==> config.mk <==
export PLATFORM = asap7
export DESIGN_NAME = serial_pattern_tx
export DESIGN_NICKNAME = d
export VERILOG_FILES = /design/src/rtl/serial_pattern_tx.sv
export SDC_FILE = /design/constraint.sdc
export NUM_CORES = 1
export LEC_CHECK = 0
export ABC_AREA = 1
export BUFFER_PORTS_ARGS = -buffer_cell BUFx2_ASAP7_75t_R
export CORE_MARGIN = 3
export CORE_UTILIZATION = 60
export CORNER = BC
export CTS_CLUSTER_DIAMETER = 15
export DETAILED_ROUTE_END_ITERATION = 10
export PLACE_DENSITY = 0.85
export SLEW_MARGIN = 25
export SYNTH_ARGS = -nofsm -noshare
export SYNTH_HDL_FRONTEND = slang
export SYNTH_SLANG_ARGS = --single-unit
==> constraint.sdc <==
# times in ps, capacitances in fF
create_clock -name clk -period 303 [get_ports clk]
set_input_delay 15.15 -clock clk [delete_from_list [all_inputs] [get_ports clk]]
set_output_delay 15.15 -clock clk [all_outputs]
set_load 1 [all_outputs]
==> src/rtl/serial_pattern_tx.sv <==
// Parallel-to-serial pattern transmitter: shifts a WIDTH-bit word out MSB-first
// with a valid qualifier, and counts the adjacent-equal bit pairs in each word.
// Word latency is WIDTH+2 cycles from accept to the end of the done pulse.
// Backpressure: ready is high only in IDLE, and start is ignored at other times.
module serial_pattern_tx #(
  parameter int WIDTH = 8,
  localparam int CW = $clog2(WIDTH)
) (
  input  logic             clk,
  input  logic             reset,
  input  logic [WIDTH-1:0] data_in,
  input  logic             start,
  output logic             ready,
  output logic             w,
  output logic             w_valid,
  output logic             last,
  output logic             done,
  output logic [CW-1:0]    pair_count
);

  typedef enum logic [1:0] {
    IDLE  = 2'd0,
    SHIFT = 2'd1,
    DONE  = 2'd2
  } state_t;

  state_t           state;
  state_t           state_nxt;
  logic [WIDTH-1:0] shreg;
  logic [CW-1:0]    bit_cnt;
  logic [CW-1:0]    run_cnt;
  logic [CW-1:0]    run_cnt_nxt;
  logic             prev_bit;
  logic             last_bit;
  logic             pair_hit;

  // State register; reset drops any word in flight
  always_ff @(posedge clk or posedge reset) begin
    if (reset) begin
      state <= IDLE;
    end else begin
      state <= state_nxt;
    end
  end

  // Next-state logic and output decode from the registered state
  always_comb begin
    state_nxt   = state;
    ready       = 1'b0;
    w_valid     = 1'b0;
    w           = 1'b0;
    last        = 1'b0;
    done        = 1'b0;
    last_bit    = (bit_cnt == CW'(WIDTH - 1));
    pair_hit    = 1'b0;
    run_cnt_nxt = run_cnt;
    case (state)
      IDLE: begin
        ready = 1'b1;
        if (start) begin
          state_nxt = SHIFT;
        end
      end
      SHIFT: begin
        w_valid = 1'b1;
        w       = shreg[WIDTH-1];
        last    = last_bit;
        // The first bit of a word has no predecessor, so pairs never cross words
        pair_hit    = (bit_cnt != '0) && (shreg[WIDTH-1] == prev_bit);
        run_cnt_nxt = run_cnt + CW'(pair_hit);
        if (last_bit) begin
          state_nxt = DONE;
        end
      end
      DONE: begin
        done      = 1'b1;
        state_nxt = IDLE;
      end
      default: begin
        state_nxt = IDLE;
      end
    endcase
  end

  // Shift register, bit counter and pair counting datapath
  always_ff @(posedge clk or posedge reset) begin
    if (reset) begin
      shreg      <= '0;
      bit_cnt    <= '0;
      run_cnt    <= '0;
      prev_bit   <= 1'b0;
      pair_count <= '0;
    end else begin
      case (state)
        IDLE: begin
          if (start) begin
            shreg    <= data_in;
            bit_cnt  <= '0;
            run_cnt  <= '0;
            prev_bit <= 1'b0;
          end
        end
        SHIFT: begin
          shreg    <= {shreg[WIDTH-2:0], 1'b0};
          prev_bit <= shreg[WIDTH-1];
          run_cnt  <= run_cnt_nxt;
          if (last_bit) begin
            bit_cnt    <= '0;
            pair_count <= run_cnt_nxt;
          end else begin
            bit_cnt <= bit_cnt + CW'(1);
          end
        end
        default: begin
        end
      endcase
    end
  end

endmodule

### Word level (Yosys, flattened, before mapping)

Index checks and enable logic that the tools add are counted.

| storage, ports and cells | value |
|---|---|
| flip-flop bits (word level) | 20 |
| output and inout port bits | 8 |
| input port bits | 11 |
| word-level logic and storage cells | 37 |

| operators by class | value |
|---|---|
| equality and inequality tests | 6 |
| reductions and logical operators | 7 |
| mux-type cells | 16 |
| add/sub/neg operators | 2 |

Operator list:

| operator | number |
|---|---|
| 8-bit one-hot mux with 2 select lines | 1 |
| 3-bit one-hot mux with 2 select lines | 2 |
| 8-bit two-way mux | 1 |
| 1-bit two-way mux | 6 |
| 3-bit two-way mux | 2 |
| 2-bit AND reduction | 3 |
| 2-bit two-way mux | 2 |
| 2-bit inequality test (second input constant) | 2 |
| 2-bit one-hot mux with 2 select lines | 1 |
| 3-bit by 1-bit adder with 3-bit output | 1 |
| 3-bit by 1-bit adder with 3-bit output (second input constant) | 1 |
| 3-bit == test (second input constant) | 1 |
| 3-bit nonzero test | 1 |
| 2-bit by 1-bit == test with 1-bit output (second input constant) | 1 |
| 2-bit == test (second input constant) | 1 |
| 2-bit zero test | 1 |
| 1-bit one-hot mux with 2 select lines | 1 |
| 2-bit nonzero test | 1 |
| 1-bit == test | 1 |
| 1-bit logical AND | 1 |

### Logic depth before layout (Yosys ltp)

Gate-level depths: netlist of run 1.

| logic depth | value |
|---|---|
| depth after elaboration | 4 |
| depth in mapped cells | 7 |
| gate-level depth less buffers | 6 |

### Least setup slack after synthesis of run 1

No wires, ideal clock.

| path | value |
|---|---|
| path type | register -> register |
| start | register state[1] |
| end | register shreg[1] |
| period minus slack after synthesis | 155.9 ps |
| stages on the path, launching flop included | 7 |
| data arrival time | 141.2 ps |
| setup time | 14.7 ps |
| required time | 288.3 ps |
| buffers on the path | 1 |
| slack | 147.1 ps |
| path through | DFFASRHQNx1 -> INVx2 -> NOR2x2 -> INVx5 -> BUFx3 -> AO21x1 -> OA21x2 |

| between the ends | value |
|---|---|
| cells in the longest elaborated chain, start to end | 3 |
| elaborated cells on any way between the ends | 6 |
| classes of those cells | 2 x eq/ne; 1 x mux; 3 x reduce/logical |

RTL lines:

| item | line | text |
|---|---|---|
| start, declared | 27 | `state_t state;` |
| start signal, assigned | 42 | `state <= state_nxt;` |
| 2-bit by 1-bit == test with 1-bit output or 2-bit zero test (tied branches) | 94 | `case (state)` |
| 2-bit nonzero test (no source line) or 2-bit inequality test (tied branches) | - |  |
| 2-bit AND reduction (no source line) | - |  |
| end signal, assigned | 97 | `shreg <= data_in;` |
| end signal, assigned | 104 | `shreg <= {shreg[WIDTH-2:0], 1'b0};` |
| end, declared | 29 | `logic [WIDTH-1:0] shreg;` |

Parallel ways exist; a longest one is shown, timed or not.
A chain may end at the register's enable or synchronous reset.

### Worst setup path in the final report of run 1

| path | value |
|---|---|
| start | register state[1] |
| end | output last |

| between the ends | value |
|---|---|
| cells in the longest elaborated chain, start to end | 2 |

RTL lines:

| item | line | text |
|---|---|---|
| 2-bit by 1-bit == test with 1-bit output | 57 | `case (state)` |
| 1-bit two-way mux | 57 |  |
| end, declared | 16 | `output logic last,` |

No other way between the ends.

==> impl_metrics.tcl, run 1 <==
set metrics [dict create \
    outcome "finished, final reports clean" \
    hp-start "data_in[1]" \
    synth_area_leaders "DFFASRHQNx1 (47%), AO21x1 (8.6%), OA21x2 (5.7%)" \
    ys_ff_latch 20 \
    synthTopCellsByCount "DFFASRHQNx1 (20), INVx1 (18), AO21x1 (16)" \
    rows 18 \
    hold_viol_final 0 \
    ctsResizeCount 0 \
    cts_root_buf "BUFx2" \
    synth_area_um2 16.21 \
    internal-power_w 0.0003560 \
    synth_top_flop_cell "DFFASRHQNx1" \
    grt_usage 0.02978 \
    grt-ovfl-total 0 \
    drt-pass1-iter-count 2 \
    via_per_inst 5.787 \
    syn_inst 111 \
    wl_per_cell_um 1.634 \
    grt_pass1_vias 1036 \
    clk_latency_ps 33 \
    path_common_cell "NOR2x2" \
    worstHoldPathType "input port to flip-flop" \
    fin_crit_ps 213.3 \
    synth.distinct_cells 26 \
    cp_slowest_cell "DFFASRHQNx1" \
    fmax_mhz 4689 \
    clkSlewWorstSetupHoldPaths_ps 23 \
    whs_path_depth 3 \
    ir_worst_vdd_mv 12.09 \
    power.share.clock 0.068 \
    drt-total-wl_um 299 \
    cp_data_required_time_ps 288 \
    drtIter0Drc 20 \
    p_switching_w 0.0002536 \
    synth_top_area_cell "DFFASRHQNx1" \
    postRouteAntennaNets 0 \
    gp_congestion 0.4986 \
    setup_viol 0 \
    maxCapViolCount 0 \
    finalMaxSlewViolations 0 \
    leakage_nw 8.064 \
    ctsHtreeMaxLevel 1 \
    rsz0062_at_grt "no" \
    finalSetupTns_ps 0 \
    io_buffers 18 \
    cts_made_buffers 3 \
    grt_max_degree 21 \
    setup.worst_path.start_class "flip-flop" \
    p_per_area_nw_per_um2 31890 \
    hold_buffers 2 \
    die-area_um2 125.4 \
    r2r.worst_path.cells 4 \
    grt_pass1_wl_um 479 \
    synthArstFlopShare 1.000 \
    die_x_um 11.20 \
    place.detailed.hpwl_um 246.8 \
    seq_power_share 0.354 \
    io_pins 19 \
    sw_frac_of_total 0.4159 \
    pre_cts_ws_ps 120.1 \
    yosys.area.top_type_share 0.4676 \
    drc 0 \
    drive_gt1_frac 0.2993 \
    die_h_um 11.20 \
    maxSlewHeadroom 0.6121 \
    n_antenna_cell 0 \
    timing.rr.start "state[0]" \
    wl_m3_um 165 \
    vias 1059 \
    m4_wirelength_um 32 \
    power.share.combinational 0.578 \
    regToRegSetupSlack_ps 113 \
    fin_ws_ps 89.71 \
    initial_utilization 0.6503 \
    clockBufferDepth 2 \
    cts_tree "done" \
    worst-path-max-fanout 12 \
    synth.most_common_cell "DFFASRHQNx1" \
    worstPathArrival_ps 198 \
    path_cells "INVx2 -> NOR2x2 -> INVx5 -> NOR2x2 -> BUFx2" \
    worstMarginPinSlew_ps 124.1 \
    fillerInstances 133 \
    r2r_end "shreg[6]" \
    area_growth_pct 17.90 \
    critPathMaxStageDelay_ps 62 \
    wl_m2_um 88 \
    clock_skew_ps 2.401 \
    avgSynthCellArea_um2 0.1461 \
    ys_warn_count 1 \
    top_layer_used "M5" \
    finalNetCount 160 \
    post-cts-setup-buffers 0 \
    clock-sinks 20 \
    crit_type "flip-flop to output pin" \
    cp-end-kind "output pin" \
    ys_seq_area_frac 0.4676 \
    period_share 0.7039 \
    core_area_um2 24.93 \
    min_to "shreg[1]" \
]
## power groups by stage
stage | clock network, W | registers, W | logic, W
finish | 0.0000415 | 0.000216 | 0.000353
global route | 0.0000441 | 0.000218 | 0.000369
CTS | 0.0000414 | 0.000215 | 0.000355
detailed placement | 0 | 0.000219 | 0.000352
global placement | 0 | 0.000216 | 0.000347
floorplan | 0 | 0.000201 | 0.000345
## layer usage
layer	track usage	vias up
M1	-	407
M2	0.05209	576
M3	0.06696	59
M4	0.01606	17
M5	0.008420	0
M6	0	0
M7	0	-
## layout make-up
cell class	count	area (um^2)	area share
Clock buffer	3	0.2187	0.01144
Inverter	21	1.006	0.05263
Multi-Input combinational cell	63	6.926	0.3623
Sequential cell	20	7.582	0.3966
Tap cell	36	1.050	0.05492
Tie cell	20	0.8748	0.04577
Timing Repair Buffer	20	1.458	0.07628
## state kept, by name (all words and copies together), names as in the netlist
signal,cells
run_cnt,3
shreg,8
pair_count,3
bit_cnt,3
prev_bit,1
state,2
## metrics by stage
step             util  power (W)  instance area [um^2]  hold slack, ps  instances
2_1_floorplan       -  0.0005465                 17.04           19.69        130
3_3_place_gp   0.7520  0.0005636                 18.75           32.03        178
3_5_place_dp   0.7520  0.0005710                 18.75           32.20        178
4_1_cts        0.7667  0.0006119                 19.11           3.035        183
5_1_grt        0.7667  0.0006314                 19.11           2.670        183
6_report       0.7667  0.0006096                 19.11           3.094        183
## layout by cell type (no fill, tap or decap)
cell and instances:
AOI21x1 2, OA21x2 9, NOR2x2 3, NAND3x1 3, TIEHIx1 20, INVx2 2
INVx5 1, AOI211x1 1, OAI21x1 5, NAND2x2 1, NOR2x1 5, NAND2x1 6
DFFASRHQNx1 20, XOR2x2 3, AO32x1 2, XNOR2x2 1, AND2x2 1, OAI22x1 2
INVx1 18, BUFx2 23, AND3x1 2, AO21x1 16, NOR3x1 1
## logic make-up after synthesis
logic type             after synthesis  share of synthesized area
XOR/XNOR                             4                    0.03957
flip-flops                          20                     0.4676
other                                1                   0.002698
AND/OR/NAND/NOR                     22                     0.1511
buffers and inverters               27                     0.1025
AO/OA/AOI/OAI                       37                     0.2365
## worst max path at each step
stage | start | endpoint | slack [ps]
after floorplan | state[1] | shreg[1] | 147
after global placement | state[0] | shreg[3] | 123
after detailed placement | state[0] | shreg[2] | 120
after CTS | state[1] | last | 92
after global routing | state[1] | last | 82
final | state[1] | last | 90
## critical path, delay by kind of cell, from the launching register on
family | cells | cell delay [ps]
simple gates | 2 | 43
flops | 1 | 62
buf+inv | 3 | 54
(Power assumes the default switching activity.)
==> run 2, diff against run 1 <==
CORE_UTILIZATION = 56   (was 60)
PLACE_DENSITY = 0.8   (was 0.85)
clock period = 197 ps   (was 303 ps; I/O delays follow)
==> impl_metrics.tcl, run 2 (synthesized netlist as in run 1, its figures left out) <==
set metrics [dict create \
    outcome "finished, violations left" \
    violations "negative hold slack" \
    clk_latency_ps 35 \
    m4_wirelength_um 44 \
    drtIter0Drc 21 \
    maxCapViolCount 0 \
    postRouteAntennaNets 0 \
    finalMaxSlewViolations 0 \
    finalSetupTns_ps 0 \
    cp-end-kind "output pin" \
    cts_root_buf "BUFx2" \
    drive_gt1_frac 0.3642 \
    worstHoldPathType "input port to asynchronous set/reset pin" \
    worst-path-max-fanout 7 \
    via_per_inst 5.700 \
    clockBufferDepth 2 \
    finalNetCount 174 \
    wl_per_cell_um 1.565 \
    crit_type "flip-flop to output pin" \
    ctsHtreeMaxLevel 1 \
    grt_usage 0.02968 \
    grt_pass1_vias 1051 \
    worstMarginPinSlew_ps 123.2 \
    die_h_um 11.38 \
    top_layer_used "M5" \
    clock_skew_ps 3.200 \
    drt-pass1-iter-count 3 \
    regMostFlops "shreg" \
    wl_m3_um 159 \
    core_area_um2 27.43 \
    hold_viol_final 1 \
    maxSlewHeadroom 0.6151 \
    totalPowerFinal_w 0.001004 \
    rows 19 \
    setup_viol 0 \
    die_x_um 11.38 \
    initial_utilization 0.5912 \
    layout_common_cells "BUFx2 (30), DFFASRHQNx1 (20), TIEHIx1 (20), INVx1 (18), AO21x1 (16)" \
    largest_reg_flops 8 \
    mostFrequentLayoutCell "BUFx2" \
    drt-total-wl_um 313 \
    ir_worst_vdd_mv 21.49 \
    fmax_mhz 5468 \
    wl_m2_um 92 \
    io_buffers 18 \
    cts_made_buffers 3 \
    leakage_nw 9.171 \
    die-area_um2 129.5 \
    io_pins 19 \
    hold_slack_ps -0.1374 \
    drc 0 \
    clock-sinks 20 \
    grt_pass1_wl_um 481 \
    area_growth_pct 26.26 \
    cp_data_required_time_ps 187 \
    place.detailed.hpwl_um 235.2 \
    period_share 0.9284 \
    grt-ovfl-total 0 \
    clkSlewWorstSetupHoldPaths_ps 25 \
    p_per_area_nw_per_um2 49050 \
    gp_congestion 0.4870 \
    worstPathArrival_ps 173 \
    grt_max_degree 21 \
    n_antenna_cell 0 \
    rsz0062_at_grt "no" \
    cts_tree "done" \
    vias 1140 \
    fin_crit_ps 182.9 \
    setup.worst_path.start_class "flip-flop" \
]
-- run 2: final timing paths --
path / cells past startpoint / startpoint / to / slack (ps)
setup / recovery: 4 / bit_cnt[1] / last / 14
hold / removal: 2 / reset / shreg[4] / -0.1
setup reg to reg: 6 / bit_cnt[0] / pair_count[0] / 30
hold reg to reg: 1 / run_cnt[1] / run_cnt[1] / 45
max in group asynchronous: 2 / reset / pair_count[2] / 175
min in group clk: 3 / start / bit_cnt[1] / 2
-- run 2: per-stage QoR --
stage               instances  worst slack [ps]  utilization  cell area [um^2]  hold slack (ps)
finish                    200             14.11       0.7464             20.47          -0.1374
global route              200             8.289       0.7464             20.47           0.3430
CTS                       195             3.231       0.7305             20.03            1.767
detailed placement        182             29.37       0.6922             18.98            26.50
global placement          182             33.74       0.6922             18.98            26.41
floorplan                 130             41.08            -             17.04            14.39
-- run 2: worst max-delay path: stages (launching register included) --
cell and delay [ps]:
DFFASRHQNx1 64, NOR2x2 17, NAND2x2 16, NOR2x2 19, BUFx2 20
-- run 2: where the power goes --
part	total [W]	internal, W	switching, W
sequential	0.000324	0.000259	0.0000648
clock	0.0000907	0.0000435	0.0000472
combinational	0.000590	0.000296	0.000294
-- run 2: layout make-up --
class	count	area, um^2
clock buffers	4	0.3937
fillers	137	6.955
inverters	21	1.006
well taps	38	1.108
tie cells	20	0.8748
multi-input cells	63	6.926
flip-flops and latches	20	7.582
repair buffers	34	2.581
-- run 2: timing repair --
| item | in CTS | in global routing |
|---|---|---|
| resized for setup | 0 | 0 |
| endpoints found under the setup margin | 0 | 1 |
| hold buffers | 9 | 0 |
| setup buffers | 0 | 5 |
| hold endpoints to repair | 7 | 0 |
-- run 2: routing by layer --
layer	vias up	GRT usage
M7	-	0
M6	0	0
M2	607	0.05130
M1	436	-
M4	18	0.02116
M5	0	0.01274
M3	79	0.06013
==> run 3, diff against run 2 <==
CORE_MARGIN = 1   (was 3)
==> impl_metrics.tcl, run 3 (synthesized netlist as in run 1, its figures left out) <==
set metrics [dict create \
    outcome "finished, violations left" \
    violations "negative hold slack" \
    cp_data_required_time_ps 187 \
    p_per_area_nw_per_um2 48610 \
    maxSlewHeadroom 0.6222 \
    grt_pass1_vias 1111 \
    timing.rr.start "bit_cnt[0]" \
    clock_skew_ps 2.943 \
    fmax_mhz 5415 \
    n_antenna_cell 0 \
    setup_viol 0 \
    clkSlewWorstSetupHoldPaths_ps 27 \
    wl_per_cell_um 1.400 \
    cts_made_buffers 3 \
    path_common_cell "NOR2x2" \
    clockBufferDepth 2 \
    finalMaxSlewViolations 0 \
    clock-sinks 20 \
    clk_latency_ps 35 \
    worstHoldPathType "input port to asynchronous set/reset pin" \
    finalSetupTns_ps 0 \
    totalPowerFinal_w 0.0009901 \
    die-area_um2 54.46 \
    die_x_um 7.380 \
    hold_viol_final 4 \
    ff_latch_area_um2 7.582 \
    placed_cells 182 \
    wl_m2_um 89 \
    finalNetCount 174 \
    core_area_um2 27.43 \
    place_area_um2 18.98 \
    internal-power_w 0.0005812 \
    grt-ovfl-total 0 \
    initial_utilization 0.5912 \
    worstPathArrival_ps 175 \
    die_h_um 7.380 \
    drc 0 \
    mostFrequentLayoutCell "BUFx2" \
    regMostFlops "shreg" \
    largest_reg_flops 8 \
    hold_slack_ps -1.869 \
    ctsResizeCount 0 \
    final_cells 200 \
    crit_type "flip-flop to output pin" \
    grt_max_degree 21 \
    drive_gt1_frac 0.3642 \
    drtIter0Drc 36 \
    via_per_inst 5.710 \
    sw_frac_of_total 0.4130 \
    setup.worst_path.start_class "flip-flop" \
    layout_common_cells "BUFx2 (30), DFFASRHQNx1 (20), TIEHIx1 (20), INVx1 (18), AO21x1 (16)" \
    drt-total-wl_um 280 \
    leakage_nw 8.994 \
    ir_worst_vdd_mv 21.53 \
    ctsHtreeMaxLevel 1 \
    postRouteAntennaNets 0 \
    area_growth_pct 25.63 \
    grt_usage 0.06949 \
    wl_m3_um 151 \
    seq_power_share 0.326 \
    cp-end-kind "output pin" \
    cp_slowest_cell "DFFASRHQNx1" \
    gp_congestion 0.4869 \
    vias 1142 \
    fin_crit_ps 184.7 \
    final_area_um2 20.37 \
    path_cells "NOR2x2 -> NAND2x2 -> NOR2x2 -> BUFx2" \
    critPathMaxStageDelay_ps 65 \
    fillerInstances 131 \
    place.detailed.hpwl_um 205 \
    period_share 0.9374 \
    worstMarginPinSlew_ps 120.9 \
    io_buffers 18 \
    worst-path-max-fanout 7 \
    grt_pass1_wl_um 457 \
    rows 19 \
    power.share.clock 0.075 \
    p_switching_w 0.0004089 \
    maxCapViolCount 0 \
    io_pins 19 \
    power.share.combinational 0.599 \
    drt-pass1-iter-count 4 \
    rsz0062_at_grt "no" \
    cts_tree "done" \
    crit_start "bit_cnt[1]" \
    m4_wirelength_um 25 \
    cts_root_buf "BUFx2" \
    multi_input_area_um2 6.926 \
]
run 3: cell count changes in the layout (fill, tap and decap cells not counted):
cell / previous run / this run
INVx3: 0 / 1
BUFx8: 1 / 0
run 3: path summary, 6_finish.rpt:
| check | cells past startpoint | slack (ps) | endpoint |
|---|---|---|---|
| worst max-delay path | 4 | 12 | last |
| worst min-delay path | 2 | -2 | shreg[6] |
| worst max register to register | 6 | 30 | pair_count[0] |
| worst min register to register | 1 | 45 | run_cnt[0] |
| max in group asynchronous | 2 | 176 | prev_bit |
| min in group clk | 3 | 2 | bit_cnt[1] |
run 3: area by class of cell:
class | count | share of cell area
Clock inverter | 1 | 0.003579
Multi-Input combinational cell | 63 | 0.3400
Timing Repair Buffer | 34 | 0.1267
Tie cell | 20 | 0.04295
Inverter | 21 | 0.04939
Tap cell | 38 | 0.05440
Clock buffer | 3 | 0.01074
Sequential cell | 20 | 0.3722
run 3: power by group through the flow:
stage          clock network (W)  registers (W)  logic [W]
2_1_floorplan                  0       0.000310   0.000531
3_3_place_gp                   0       0.000333   0.000543
3_5_place_dp                   0       0.000336   0.000551
4_1_cts                0.0000741       0.000331   0.000558
5_1_grt                0.0000781       0.000327   0.000616
6_report               0.0000741       0.000323   0.000593
run 3: per-layer routing:
layer	vias to the layer above	track usage	share of wire
M1	436	-	-
M2	608	0.1317	0.32
M3	82	0.1533	0.54
M4	16	0.01995	0.089
M5	0	0.03344	0.050
M6	0	0	0
M7	-	0	0
run 3: repair_timing:
action / CTS / global route
hold buffers: 9 / 0
setup buffers: 0 / 5
setup endpoints to repair: 0 / 1
hold endpoints to repair: 7 / 0
run 3: metrics by stage:
step / util / setup WS (ps)
after CTS: 0.7267 / 0.4829
after global routing: 0.7427 / 6.592
after global placement: 0.6922 / 33.66
after detailed placement: 0.6922 / 27.98
after floorplan: - / 41.08
final: 0.7427 / 12.34
run 3: worst max-delay path: cells and delay by family, from the launching register on:
kind / cells / cell delay (ps)
AND/OR/NAND/NOR: 3 / 53
buffers and inverters: 1 / 19
flip-flops: 1 / 65
